<file path="src/rtl/game_ctrl_pkg.sv">
// -----------------------------------------------------------------------------
// game_ctrl_pkg
// Shared definitions for the game-board control sequencer:
//   state_t        - 3-bit state encoding visible on the `state` output
//   strobes_t      - bundle of the one-per-state phase strobes
//   decode_strobes - Moore decode from a state to its strobe bundle
// -----------------------------------------------------------------------------
package game_ctrl_pkg;

    typedef enum logic [2:0] {
        ST_IDLE     = 3'b000,
        ST_WIN      = 3'b001,
        ST_LOAD     = 3'b010,
        ST_READ     = 3'b011,
        ST_WRITEOUT = 3'b100,
        ST_WAIT     = 3'b101,
        ST_LOSE     = 3'b110,
        ST_RESTART  = 3'b111
    } state_t;

    typedef struct packed {
        logic restart;
        logic load_data;
        logic read_data;
        logic write_out;
        logic win;
        logic lose;
    } strobes_t;

    // IDLE and WAIT drive no strobe; every other state drives exactly one.
    function automatic strobes_t decode_strobes(input state_t st);
        strobes_t s;
        s = '0;
        case (st)
            ST_RESTART:  s.restart   = 1'b1;
            ST_LOAD:     s.load_data = 1'b1;
            ST_READ:     s.read_data = 1'b1;
            ST_WRITEOUT: s.write_out = 1'b1;
            ST_WIN:      s.win       = 1'b1;
            ST_LOSE:     s.lose      = 1'b1;
            default:     s           = '0;
        endcase
        return s;
    endfunction

endpackage

</file>
<file path="src/rtl/game_ctrl_seq_phase_counter.sv">
// -----------------------------------------------------------------------------
// phase_counter
// Counts cycles spent in the current phase.
//   clk_i    - clock, rising edge
//   reset_i  - synchronous active-high reset (count -> 0)
//   clr_i    - synchronous clear, wins over en_i
//   en_i     - increment enable
//   limit_i  - runtime terminal value for the active phase
//   count_o  - current count
//   term_o   - count_o equals limit_i
// -----------------------------------------------------------------------------
module phase_counter #(
    parameter int CNT_W = 9
) (
    input  logic             clk_i,
    input  logic             reset_i,
    input  logic             clr_i,
    input  logic             en_i,
    input  logic [CNT_W-1:0] limit_i,
    output logic [CNT_W-1:0] count_o,
    output logic             term_o
);

    logic [CNT_W-1:0] count_q;

    // NOTE: sequential state is written with non-blocking assignments so every
    // register samples the pre-edge values of its inputs.
    always_ff @(posedge clk_i) begin
        if (reset_i) begin
            count_q <= '0;
        end else if (clr_i) begin
            count_q <= '0;
        end else if (en_i) begin
            count_q <= count_q + CNT_W'(1);
        end
    end

    assign count_o = count_q;
    // Exact equality: the phase ends at limit_i and the count is cleared there,
    // so it never needs to wrap.
    assign term_o  = (count_q == limit_i);

endmodule

</file>
<file path="src/rtl/game_ctrl_seq.sv">
// -----------------------------------------------------------------------------
// game_ctrl_seq
// Control sequencer for the cell-array datapath: board load, timed READ
// passes, write-out, pause, and sticky WIN/LOSE terminal states.
//   clka      - clock, rising edge
//   reset     - synchronous active-high reset, highest priority
//   inp       - restart/load request (level), ignored in RESTART and LOAD
//   run       - start a new pass from IDLE
//   wai       - pause request
//   lose_sig  - lose condition from the datapath
//   state     - current state encoding
//   count     - cycles elapsed in the current phase
//   iter      - completed READ passes, saturating at WIN_ITERS
//   restart / load_data / read_data / write_out / win / lose - state strobes
// -----------------------------------------------------------------------------
module game_ctrl_seq #(
    parameter int CNT_W           = 9,
    parameter int ITER_W          = 15,
    parameter int LOAD_CYCLES     = 16,
    parameter int READ_CYCLES     = 256,
    parameter int WRITEOUT_CYCLES = 4,
    parameter int WIN_ITERS       = 26111
) (
    input  logic              clka,
    input  logic              reset,
    input  logic              inp,
    input  logic              run,
    input  logic              wai,
    input  logic              lose_sig,
    output logic [2:0]        state,
    output logic [CNT_W-1:0]  count,
    output logic [ITER_W-1:0] iter,
    output logic              restart,
    output logic              load_data,
    output logic              read_data,
    output logic              write_out,
    output logic              win,
    output logic              lose
);

    import game_ctrl_pkg::*;

    // ---- elaboration-time parameter checks ---------------------------------
    if (LOAD_CYCLES < 1 || LOAD_CYCLES > (1 << CNT_W)) begin : g_bad_load
        $error("LOAD_CYCLES out of range 1..2^CNT_W");
    end
    if (READ_CYCLES < 1 || READ_CYCLES > (1 << CNT_W)) begin : g_bad_read
        $error("READ_CYCLES out of range 1..2^CNT_W");
    end
    if (WRITEOUT_CYCLES < 1 || WRITEOUT_CYCLES > (1 << CNT_W)) begin : g_bad_wr
        $error("WRITEOUT_CYCLES out of range 1..2^CNT_W");
    end
    if (WIN_ITERS < 1 || WIN_ITERS >= (1 << ITER_W)) begin : g_bad_win
        $error("WIN_ITERS out of range 1..2^ITER_W-1");
    end

    // Terminal counts; a length of 2^CNT_W truncates to all-ones.
    localparam logic [CNT_W-1:0]  LOAD_LAST = CNT_W'(LOAD_CYCLES - 1);
    localparam logic [CNT_W-1:0]  READ_LAST = CNT_W'(READ_CYCLES - 1);
    localparam logic [CNT_W-1:0]  WR_LAST   = CNT_W'(WRITEOUT_CYCLES - 1);
    localparam logic [ITER_W-1:0] WIN_VAL   = ITER_W'(WIN_ITERS);

    state_t            state_q, state_d;
    logic [ITER_W-1:0] iter_q, iter_d;
    strobes_t          strobes_q;

    logic [CNT_W-1:0]  cnt_limit;
    logic [CNT_W-1:0]  cnt_value;
    logic              cnt_term;
    logic              cnt_clr;
    logic              cnt_en;
    logic              at_win;

    assign at_win = (iter_q == WIN_VAL);

    // ---- phase counter -----------------------------------------------------
    always_comb begin
        cnt_limit = '0;
        case (state_q)
            ST_LOAD:     cnt_limit = LOAD_LAST;
            ST_READ:     cnt_limit = READ_LAST;
            ST_WRITEOUT: cnt_limit = WR_LAST;
            default:     cnt_limit = '0;
        endcase
    end

    // Count restarts from zero on every state change; it only advances in the
    // timed phases, so IDLE/WAIT/WIN/LOSE hold it.
    assign cnt_clr = (state_d != state_q);
    assign cnt_en  = (state_q == ST_LOAD) || (state_q == ST_READ) ||
                     (state_q == ST_WRITEOUT);

    phase_counter #(.CNT_W(CNT_W)) u_phase_counter (
        .clk_i   (clka),
        .reset_i (reset),
        .clr_i   (cnt_clr),
        .en_i    (cnt_en),
        .limit_i (cnt_limit),
        .count_o (cnt_value),
        .term_o  (cnt_term)
    );

    // ---- next-state and iteration logic ------------------------------------
    // NOTE: every signal assigned here gets a default first, so no path leaves
    // it unassigned and no latch is inferred.
    always_comb begin
        state_d = state_q;
        iter_d  = iter_q;

        case (state_q)
            ST_IDLE: begin
                if (run) begin
                    if (lose_sig)    state_d = ST_LOSE;
                    else if (at_win) state_d = ST_WIN;
                    else if (wai)    state_d = ST_WAIT;
                    else             state_d = ST_READ;
                end
            end
            ST_RESTART: begin
                state_d = ST_LOAD;
            end
            ST_LOAD: begin
                if (cnt_term) state_d = ST_WRITEOUT;
            end
            ST_READ: begin
                if (lose_sig)      state_d = ST_LOSE;
                else if (cnt_term) state_d = ST_WRITEOUT;
            end
            ST_WRITEOUT: begin
                if (cnt_term) state_d = ST_IDLE;
            end
            ST_WAIT: begin
                if (lose_sig)    state_d = ST_LOSE;
                else if (at_win) state_d = ST_WIN;
                else if (!wai)   state_d = ST_IDLE;
            end
            default: begin
                // WIN and LOSE are sticky; only the restart request leaves them.
                state_d = state_q;
            end
        endcase

        // Restart request overrides every per-state decision except while
        // already restarting or loading the board.
        if (inp && state_q != ST_RESTART && state_q != ST_LOAD) begin
            state_d = ST_RESTART;
        end

        // A pass counts only when READ actually hands over to WRITEOUT.
        if (state_q == ST_RESTART) begin
            iter_d = '0;
        end else if (state_q == ST_READ && state_d == ST_WRITEOUT && !at_win) begin
            iter_d = iter_q + ITER_W'(1);
        end
    end

    // Strobes are registered from the decoded next state, so they change on
    // the same edge as state_q.
    // NOTE: the synchronous reset is the first branch, so it wins over every
    // transition including a pending restart.
    always_ff @(posedge clka) begin
        if (reset) begin
            state_q   <= ST_IDLE;
            iter_q    <= '0;
            strobes_q <= '0;
        end else begin
            state_q   <= state_d;
            iter_q    <= iter_d;
            strobes_q <= decode_strobes(state_d);
        end
    end

    // ---- outputs -----------------------------------------------------------
    assign state     = state_q;
    assign count     = cnt_value;
    assign iter      = iter_q;
    assign restart   = strobes_q.restart;
    assign load_data = strobes_q.load_data;
    assign read_data = strobes_q.read_data;
    assign write_out = strobes_q.write_out;
    assign win       = strobes_q.win;
    assign lose      = strobes_q.lose;

endmodule

</file>
<file path="config.mk">
export PLATFORM = ihp-sg13g2
export DESIGN_NAME = game_ctrl_seq
export DESIGN_NICKNAME = d
export VERILOG_FILES = /design/src/rtl/game_ctrl_pkg.sv /design/src/rtl/game_ctrl_seq_phase_counter.sv /design/src/rtl/game_ctrl_seq.sv
export SDC_FILE = /design/constraint.sdc
export NUM_CORES = 1
export LEC_CHECK = 0
export BUFFER_PORTS_ARGS = -buffer_cell sg13g2_buf_2
export CAP_MARGIN = 20
export CORE_MARGIN = 17
export CORE_UTILIZATION = 40
export DETAILED_ROUTE_END_ITERATION = 12
export PLACE_DENSITY_LB_ADDON = 0.2
export SLEW_MARGIN = 40
export SYNTH_ARGS = -nofsm -noshare
export SYNTH_HDL_FRONTEND = slang
export SYNTH_SLANG_ARGS = --single-unit
export TNS_END_PERCENT = 100
</file>
<file path="constraint.sdc">
create_clock -name clka -period 1.9 [get_ports clka]
set_clock_uncertainty 0.05 [all_clocks]
set_input_delay 0.19 -clock clka [delete_from_list [all_inputs] [get_ports clka]]
set_output_delay 0.19 -clock clka [all_outputs]
set_load 0.01 [all_outputs]
</file>
==> metrics.md, run 1 <==
| Metric | Value |
|---|---|
| PD cells | 380.5 mW/mm^2 |
| Synth Flop Type | dfrbpq_1 |
| Crit-path max FO | 6 |
| Lkg Pwr | 272.4 nW |
| Yosys warns | 1 |
| Reg2reg path depth | 7 |
| Buffers on Ports | 38 |
| Worst hold start | reset |
| Via density | 5.698 |
| Clock Path Buffers | 2 |
| Slew Viols, Final | 0 |
| Overflow after GRT | 0 |
| Worst slew pin tran | 0.2809 ns |
| Commonest cells after routing, fill and taps aside | buf_2, dfrbpq_1, tiehi, nor2_1, buf_1 |
| Unrepaired setup endpoints after global routing | false |
| CP Class | flop to flop |
| Max Cap Viol | 0 |
| CP Cell Sequence | o21ai_1, nand4_1, a221oi_1, o21ai_1, a22oi_1, buf_1, and4_1 |
| Vias in the first global route | 1,843 |
| TritonCTS buffer count | 9 |
| First-pass GRT wire length | 10.79 mm |
| Skew-Pair Late Insertion Delay | 0.23 ns |
| Largest stage delay, worst path | 0.24 ns |
| Max-fanout violation count | 0 |
| TritonRoute pass-1 iters | 4 |
| Final non-filler cell total | 321 |
| Crit path launch type | flop |
| Total Power | 1.675 mW |
| Worst Setup Slack, final | 0.1867 ns |
| Io pins | 39 |
| Reg2reg end | u_phase_counter.count_o[8] |
| Pre-CTS setup slack | 0.1411 ns |
| # diodes | 0 |
| DR WL Metal3 | 3.116 mm |
| Status | completed |
| Worst Hold Class | primary input to flop |
| Layout cell share with drive strength beyond 1 | 15.89% |
| Die Area | 0.01669 mm^2 |
| Core footprint | 0.008578 mm^2 |
| Reg2reg setup slack | 0.19 ns |
| CP bufs+invs | 1 |
| Setup Viol. Count Final | 0 |
| Die height | 129.2 um |
| N_taps | 0 |
| Rows | 24 |
| Wire per inst | 21.07 um |
| Cell seen most often among critical-path stages | o21ai_1 |
| Net count, final | 322 |
| Fmax | 0.5837 GHz |
| Initial cell density of the core | 42.24% |
| CTS root buf | buf_4 |
| Clk pin slew, worst setup/hold paths | 0.04 ns |
| Post-layout min period | 1.713 ns |
| R2r startpoint | state[1] |
| Required @ worst endpoint | 1.96 ns |
| Antenna violations before repair | 0 |
| Final hold vios | 0 |
| Post-DP HPWL | 5.176 mm |
| RePlAce Congestion | 0.4875 |
| Synth cell types | 30 |
| CTS tree | built |
| FILL cells | 531 |
| Initial DRC count | 60 |
| Metal4 Routed Length | 105 um |
| Largest net degree at the start of global routing | 9 |
| Hold buffers post-CTS | 0 |
| Most common cell after layout, fill and taps aside | buf_2 |
| Seq/Total Area, Yosys | 44.62% |
| Register bit total from synthesis | 33 |
| DRT antenna net count | 0 |
| Clock Sinks | 33 |
| Final WL | 6.765 mm |
| Hold Path Depth | 2 |
| Tcrit/Tclk final | 90.17% |
| Worst Setup End Kind | flop |
| CP max stage cell | a221oi_1 |
| Cell Area, Synth | 0.003623 mm^2 |
| CP arrival | 1.77 ns |
| Syn avg cell area | 16.03 um^2 |
| DIE WIDTH | 129.2 um |
| Cells after DPL | 301 |
| Rel. slew slack | 88.80% |
| Crit-path leading delay family | compound AO/OA/AOI/OAI gates |
| TNS Setup | 0 ns |
| DRC viols | 0 |
| Syn Inst Count | 226 |
| Metal2 wire length | 3.543 mm |
| Htree depth | 3 |
| VDD IR max | 5.913 mV |
| DR vias | 1,829 |
| Global Route Usage Sum | 5.975% |
| Hold endpoint | state[2] |
| Area Growth Syn to Fin | 21.48% |
stage by stage:
| stage | instance area (um^2) | utilization (%) | hold slack [ns] |
|---|---|---|---|
| floorplan | 3856 | - | 0.2588 |
| global placement | 4200 | 48.96 | 0.2636 |
| detailed placement | 4200 | 48.96 | 0.2665 |
| CTS | 4369 | 50.93 | 0.02112 |
| global route | 4402 | 51.31 | 0.003506 |
| finish | 4402 | 51.31 | 0.03571 |
registers in the layout, summed over array words and instances, names as in the netlist:
register                 flops
state                        3
lose                         1
read_data                    1
load_data                    1
iter                        15
u_phase_counter.count_o      9
restart                      1
win                          1
write_out                    1
routing by layer:
layer   track usage (%)  part of all wire [%]
Metal2            14.91                    52
Metal3            9.603                    46
Metal4                0                   1.6
Metal5                0                     0
cell usage after synthesis, types with 3 or more instances:
| library cell | instances | share of area, % |
|---|---|---|
| dfrbpq_1 | 33 | 45 |
| nor2_1 | 24 | 4.8 |
| xor2_1 | 18 | 7.2 |
| a21oi_1 | 13 | 3.3 |
| and4_1 | 12 | 4.8 |
| nand2_1 | 12 | 2.4 |
| nand4_1 | 12 | 3.6 |
| buf_1 | 10 | 2.0 |
| nand3_1 | 9 | 2.3 |
| o21ai_1 | 9 | 2.3 |
| inv_1 | 8 | 1.2 |
| nand2b_1 | 8 | 2.0 |
| and2_1 | 6 | 1.5 |
| xnor2_1 | 6 | 2.4 |
| a221oi_1 | 5 | 2.0 |
| nor2b_1 | 5 | 1.3 |
| nor4_1 | 5 | 1.5 |
| or2_1 | 5 | 1.3 |
| a21o_1 | 4 | 1.4 |
| and3_1 | 3 | 1.1 |
| nor3_1 | 3 | 0.75 |
| or3_1 | 3 | 1.1 |
| or4_1 | 3 | 1.2 |
report_power, final:
group	internal, mW	switching, mW
clock network	0.184	0.176
registers	0.978	0.0127
logic	0.124	0.199
cells by family after synthesis:
kind of cell              share of synthesized area [%]
AOI/OAI and AO/OA                                 9.213
buffers and inverters                             5.008
other                                            0.2003
and+or+nand+nor                                   30.35
DFF                                               44.62
muxes                                             1.002
xor gates and xnor gates                          9.615
worst max-delay path by stage:
stage / start / end / cells past startpoint
after global placement: state[0] / u_phase_counter.count_o[3] / 7
after global routing: state[0] / u_phase_counter.count_o[8] / 7
after detailed placement: state[1] / u_phase_counter.count_o[3] / 7
after floorplan: iter[7] / u_phase_counter.count_o[0] / 7
final: state[1] / u_phase_counter.count_o[8] / 7
after CTS: state[1] / u_phase_counter.count_o[8] / 7
cell type report:
cell class / count / area (um^2) / share of cell area [%]
flip-flops and latches: 33 / 1617 / 36.73
tie cells: 33 / 239.5 / 5.441
repair buffers: 61 / 515.3 / 11.71
inverters: 8 / 43.55 / 0.9893
clock buffers: 9 / 130.6 / 2.968
clock inverters: 7 / 38.10 / 0.8656
multi-input cells: 170 / 1818 / 41.30
repair_timing:
action                     in CTS  in global routing
setup endpoints to repair       0                  9
hold endpoints to repair        0                  0
setup buffers                   0                  4
resized for setup               0                  2
Power figures use the tool's default switching activity.
==> run 2: changes to the inputs <==
- PLACE_DENSITY_LB_ADDON: 0.2 -> 0.15
==> run 2 against run 1 <==
Global-route usage about the same. Via count shrank 7.4%. Critical path depth unchanged. Core utilization shrank 0.42 points. Sequential cell count stayed put. Design area decreased by 0.82%. Register-to-register slack about the same. Total power fell by 0.89%. Non-clock buffer count shrank 5. First-iteration DRC count is 25% higher. Critical endpoint unchanged.
==> metrics.md, run 2 (synthesis gave the netlist of run 1 again) <==
| Metric | Value |
|---|---|
| Status | completed |
| Required @ worst endpoint | 1.95 ns (about the same) |
| CP bufs+invs | 1 (unchanged) |
| Crit path launch type | flop |
| CP Cell Sequence | nand4_1, nor4_2, a221oi_1, or4_1, a221oi_1, buf_1, and4_1 |
| Core footprint | 0.008578 mm^2 (unchanged) |
| Worst Hold Class | primary input to flop |
| Via density | 5.361 (-5.9%) |
| N_taps | 0 (unchanged) |
| Internal | 1.278 mW (-0.63%) |
| Clock power share | 21.5% (about the same) |
| Post-DP HPWL | 5.118 mm (-1.1%) |
| CP max stage cell | or4_1 |
| Postcts setup bufs | 0 (unchanged) |
| DR vias | 1,694 (-7.4%) |
| Skew-Pair Late Insertion Delay | 0.23 ns (about the same) |
| Commonest cells after routing, fill and taps aside | buf_2, dfrbpq_1, tiehi, nor2_1, xor2_1 |
| Hold buffers post-CTS | 0 (unchanged) |
| Worst Setup Slack, final | 0.1792 ns (-0.007506 ns) |
| Most common cell after layout, fill and taps aside | buf_2 |
| Area Growth Syn to Fin | 20.48% |
| TritonCTS buffer count | 9 (unchanged) |
| Buffers on Ports | 38 (unchanged) |
| Routing usage on Metal4 | 0% (unchanged) |
| Rel. slew slack | 87.47% (-1.3 points) |
| Clock Sinks | 33 (unchanged) |
| Final non-filler cell total | 316 (-1.6%) |
| Reg2reg path depth | 7 (unchanged) |
| Worst Setup End Kind | flop |
| Logic pwr share | 18.6% (-0.7 points) |
| Vias in the first global route | 1,822 (-1.1%) |
| Max FFs per register | 15 (unchanged) |
| CP Class | flop to flop |
| Htree depth | 3 (unchanged) |
| Final hold vios | 0 (unchanged) |
| DIE WIDTH | 129.2 um (unchanged) |
| Cell seen most often among critical-path stages | a221oi_1 |
| Unrepaired setup endpoints after global routing | false |
| Worst slew pin tran | 0.3142 ns (+0.03331 ns) |
| First-pass GRT wire length | 10.76 mm (-0.33%) |
| Lkg Pwr | 274.6 nW (+0.81%) |
| Fmax | 0.5811 GHz (-0.44%) |
| CP arrival | 1.78 ns (about the same) |
| Global Route Usage Sum | 5.937% (-0.037 points) |
| Layout cell share with drive strength beyond 1 | 16.14% (+0.25 points) |
| Routing usage on Metal2 | 14.74% (-0.17 points) |
| Net count, final | 317 (-1.6%) |
| PD cells | 380.2 mW/mm^2 (about the same) |
| FILL cells | 539 (+1.5%) |
| CTS root buf | buf_4 |
| Crit-path max FO | 8 (+2) |
| # diodes | 0 (unchanged) |
| Initial DRC count | 75 (+25%) |
| Max-fanout violation count | 0 (unchanged) |
| Initial cell density of the core | 42.24% (unchanged) |
| Crit-path leading delay family | simple AND/OR/NAND/NOR gates |
| Wire per inst | 21.22 um (+0.67%) |
| Cells after DPL | 299 (-0.66%) |
| Pre-CTS setup slack | 0.1664 ns (+0.02534 ns) |
| VDD IR max | 3.746 mV (-37%) |
| DP Area | 0.004188 mm^2 (-0.30%) |
| Grt Metal3 use | 9.603% (unchanged) |
| Hold Path Depth | 2 (unchanged) |
| Psw | 0.3814 mW (-1.8%) |
| Overflow after GRT | 0 (unchanged) |
| Largest net degree at the start of global routing | 9 (unchanged) |
| Io pins | 39 (unchanged) |
| TritonRoute pass-1 iters | 4 (unchanged) |
| CTS tree | built |
| Clock Path Buffers | 2 (unchanged) |
| Die height | 129.2 um (unchanged) |
| Slew Viols, Final | 0 (unchanged) |
| Final WL | 6.704 mm (-0.90%) |
| Tcrit/Tclk final | 90.57% (+0.40 points) |
| Post-route design area | 0.004365 mm^2 (-0.82%) |
| Max Cap Viol | 0 (unchanged) |
| Largest stage delay, worst path | 0.24 ns (about the same) |
| Clk pin slew, worst setup/hold paths | 0.04 ns (about the same) |
| Stages on the worst setup path | 7 (unchanged) |
| TNS Setup | 0 ns (unchanged) |
| Finished Core Util | 50.89% (-0.42 points) |
| Resized Gates After CTS | 0 (unchanged) |
| Die Area | 0.01669 mm^2 (unchanged) |
| DRC viols | 0 (unchanged) |
| GR peak layer | Metal2 |
| Rows | 24 (unchanged) |
| DRT antenna net count | 0 (unchanged) |
| Seq pwr share | 59.9% (+0.7 points) |
| Antenna violations before repair | 0 (unchanged) |
| Post-layout min period | 1.721 ns (+0.007506 ns) |
| RePlAce Congestion | 0.4930 (+1.1%) |
| Switching share of power | 22.98% (-0.20 points) |
| Setup Viol. Count Final | 0 (unchanged) |
run 2: worst paths after layout:
path / from / end / slack, ns
setup / recovery: iter[7] / u_phase_counter.count_o[8] / 0.18
hold / removal: reset / state[2] / 0.06
setup reg to reg: iter[7] / u_phase_counter.count_o[8] / 0.18
hold reg to reg: iter[14] / iter[14] / 0.30
run 2: area by class of cell:
cell class	instances	area (um^2)	share of cell area, %
Tie cell	33	239.5	5.486
Timing Repair Buffer	56	479.0	10.97
Multi-Input combinational cell	170	1818	41.65
Clock buffer	9	130.6	2.993
Clock inverter	7	38.10	0.8728
Sequential cell	33	1617	37.03
Inverter	8	43.55	0.9975
run 2: layer usage:
layer / part of all wire (%) / vias up / wire [um]
Metal3: 45 / 6 / 3019
Metal5: 0 / - / 0
Metal1: - / 963 / -
Metal4: 0.46 / 0 / 31
Metal2: 55 / 725 / 3654
run 2: worst reg2reg max path, stage delays in order, from the launching register on:
cell	delay [ns]
dfrbpq_1	0.23
nand4_1	0.16
nor4_2	0.21
a221oi_1	0.13
or4_1	0.24
a221oi_1	0.20
buf_1	0.20
and4_1	0.19
run 2: power groups by stage:
stage               sequential (mW)  combinational [mW]  clock, mW
global placement               1.00               0.312          0
global route                  0.995               0.350      0.407
finish                        0.994               0.309      0.357
floorplan                      1.01               0.238          0
detailed placement             1.01               0.308          0
CTS                           0.994               0.310      0.375
run 2: per-stage QoR:
stage / hold slack (ns) / power [mW]
floorplan: 0.2588 / 1.245
global placement: 0.2928 / 1.316
detailed placement: 0.2926 / 1.313
CTS: 0.05073 / 1.679
global route: 0.04052 / 1.753
finish: 0.06352 / 1.660
==> run 3: changes to the inputs <==
- CTS_CLUSTER_DIAMETER: default -> 40
- RECOVER_POWER: default -> 25
==> run 3 against run 2 <==
Non-clock buffer count did not move. Clock power barely moved. Die area did not move. Clock-buffer cell count did not move. Maximum frequency rose by 0.13%. Register-to-register slack barely moved. Largest power group unchanged.
==> metrics.md, run 3 (synthesis gave the netlist of run 1 again) <==
| Metric | Value |
|---|---|
| Buffers on Ports | 38 (unchanged) |
| Clk pin slew, worst setup/hold paths | 0.04 ns (about the same) |
| Io pins | 39 (unchanged) |
| CTS tree | built |
| Commonest cells after routing, fill and taps aside | dfrbpq_1, tiehi, buf_1, nor2_1, buf_2 |
| Overflow after GRT | 0 (unchanged) |
| Worst Setup End Kind | flop |
| Net count, final | 317 (unchanged) |
| Clock Sinks | 33 (unchanged) |
| Initial DRC count | 74 (-1.3%) |
| Vias in the first global route | 1,822 (unchanged) |
| N_taps | 0 (unchanged) |
| VDD IR max | 3.757 mV (+0.28%) |
| Unrepaired setup endpoints after global routing | false |
| Worst Setup Slack, final | 0.1814 ns (+0.002218 ns) |
| Required @ worst endpoint | 1.95 ns (about the same) |
| Final WL | 6.689 mm (-0.22%) |
| Wire per inst | 21.17 um (-0.22%) |
| Tcrit/Tclk final | 90.45% (-0.12 points) |
| Metal2 wire length | 3.631 mm (-0.63%) |
| Max Cap Viol | 0 (unchanged) |
| RePlAce Congestion | 0.4930 (unchanged) |
| DR vias | 1,692 (-0.12%) |
| TritonCTS buffer count | 9 (unchanged) |
| Antenna violations before repair | 0 (unchanged) |
| DRT antenna net count | 0 (unchanged) |
| CP arrival | 1.77 ns (about the same) |
| DIE WIDTH | 129.2 um (unchanged) |
| Slew Viols, Final | 0 (unchanged) |
| Setup Viol. Count Final | 0 (unchanged) |
| Max-fanout violation count | 0 (unchanged) |
| Post-DP HPWL | 5.118 mm (unchanged) |
| Rows | 24 (unchanged) |
| Core footprint | 0.008578 mm^2 (unchanged) |
| Initial cell density of the core | 42.24% (unchanged) |
| Pre-CTS setup slack | 0.1664 ns (unchanged) |
| Status | completed |
| Worst slew pin tran | 0.3152 ns (+0.0009537 ns) |
| Clock Path Buffers | 2 (unchanged) |
| First-pass GRT wire length | 10.76 mm (unchanged) |
| Via density | 5.354 (-0.12%) |
| CP Class | flop to flop |
| Max FFs per register | 15 (unchanged) |
| Crit-path max FO | 8 (unchanged) |
| # diodes | 0 (unchanged) |
| Final hold vios | 0 (unchanged) |
| Hold buffers post-CTS | 0 (unchanged) |
| Htree depth | 3 (unchanged) |
| Lkg Pwr | 274.4 nW (about the same) |
| Min Hold Slack | 0.06319 ns (-0.0003288 ns) |
| Worst Hold Class | primary input to flop |
| Layout cell share with drive strength beyond 1 | 11.08% (-5.1 points) |
| Largest net degree at the start of global routing | 9 (unchanged) |
| DRC viols | 0 (unchanged) |
| Global Route Usage Sum | 5.937% (unchanged) |
| Rel. slew slack | 87.43% (about the same) |
| Metal4 Routed Length | 28 um (-9.7%) |
| Cells after DPL | 299 (unchanged) |
| DR WL Metal3 | 3.029 mm (+0.33%) |
| Area Growth Syn to Fin | 19.68% |
| PD cells | 381.9 mW/mm^2 (+0.43%) |
| Skew-Pair Late Insertion Delay | 0.23 ns (about the same) |
| Total Power | 1.656 mW (-0.24%) |
| CTS root buf | buf_4 |
| Die Area | 0.01669 mm^2 (unchanged) |
| Die height | 129.2 um (unchanged) |
| TNS Setup | 0 ns (unchanged) |
| TritonRoute pass-1 iters | 4 (unchanged) |
| Final non-filler cell total | 316 (unchanged) |
| Post-layout min period | 1.719 ns (-0.002218 ns) |
| Fmax | 0.5819 GHz (+0.13%) |
| Crit path launch type | flop |
-- run 3: changes by cell type in the layout (fill, tap and decap cells not counted) --
| cell | change |
|---|---|
| buf_1 | +16 |
| buf_2 | -16 |
-- run 3: path summary, 6_finish.rpt --
check / from / endpoint / slack (ns) / cells past startpoint
worst max-delay path: state[0] / u_phase_counter.count_o[8] / 0.18 / 8
worst min-delay path: reset / state[2] / 0.06 / 2
worst max register to register: state[0] / u_phase_counter.count_o[8] / 0.18 / 8
worst min register to register: iter[14] / iter[14] / 0.30 / 2
-- run 3: final cells by class --
type	instances	area [um^2]
Tie cell	33	239.5
Clock buffer	9	130.6
Fill cell	547	4242
Clock inverter	7	38.10
Sequential cell	33	1617
Timing Repair Buffer	56	450.0
Inverter	8	43.55
Multi-Input combinational cell	170	1818
-- run 3: per-stage QoR --
step	cell area (um^2)	utilization [%]
6_report	4336	50.55
5_1_grt	4336	50.55
4_1_cts	4356	50.78
3_5_place_dp	4188	48.82
3_3_place_gp	4188	48.82
2_1_floorplan	3856	-
-- run 3: worst max-delay path, stage by stage, from the launching register on --
cell and delay, ns:
dfrbpq_1 0.23, o21ai_1 0.20, nand4_1 0.16, buf_2 0.12, a221oi_1 0.18, o21ai_1 0.13
a22oi_1 0.14, buf_1 0.19, and4_1 0.19
-- run 3: repair_timing --
| item | 4_1_cts | 5_1_grt |
|---|---|---|
| setup buffers | 0 | 1 |
| resized for setup | 0 | 0 |
| setup endpoints to repair | 0 | 9 |
-- run 3: per-layer routing --
layer	vias to the layer above	share of wire, %	track usage [%]
Metal1	964	-	-
Metal2	724	54	14.74
Metal3	4	45	9.603
Metal4	0	0.42	0
Metal5	-	0	0
-- run 3: report_power, final --
group	internal, mW	switching, mW
sequential	0.978	0.0148
clock	0.184	0.173
combinational	0.112	0.193
total	1.27	0.381
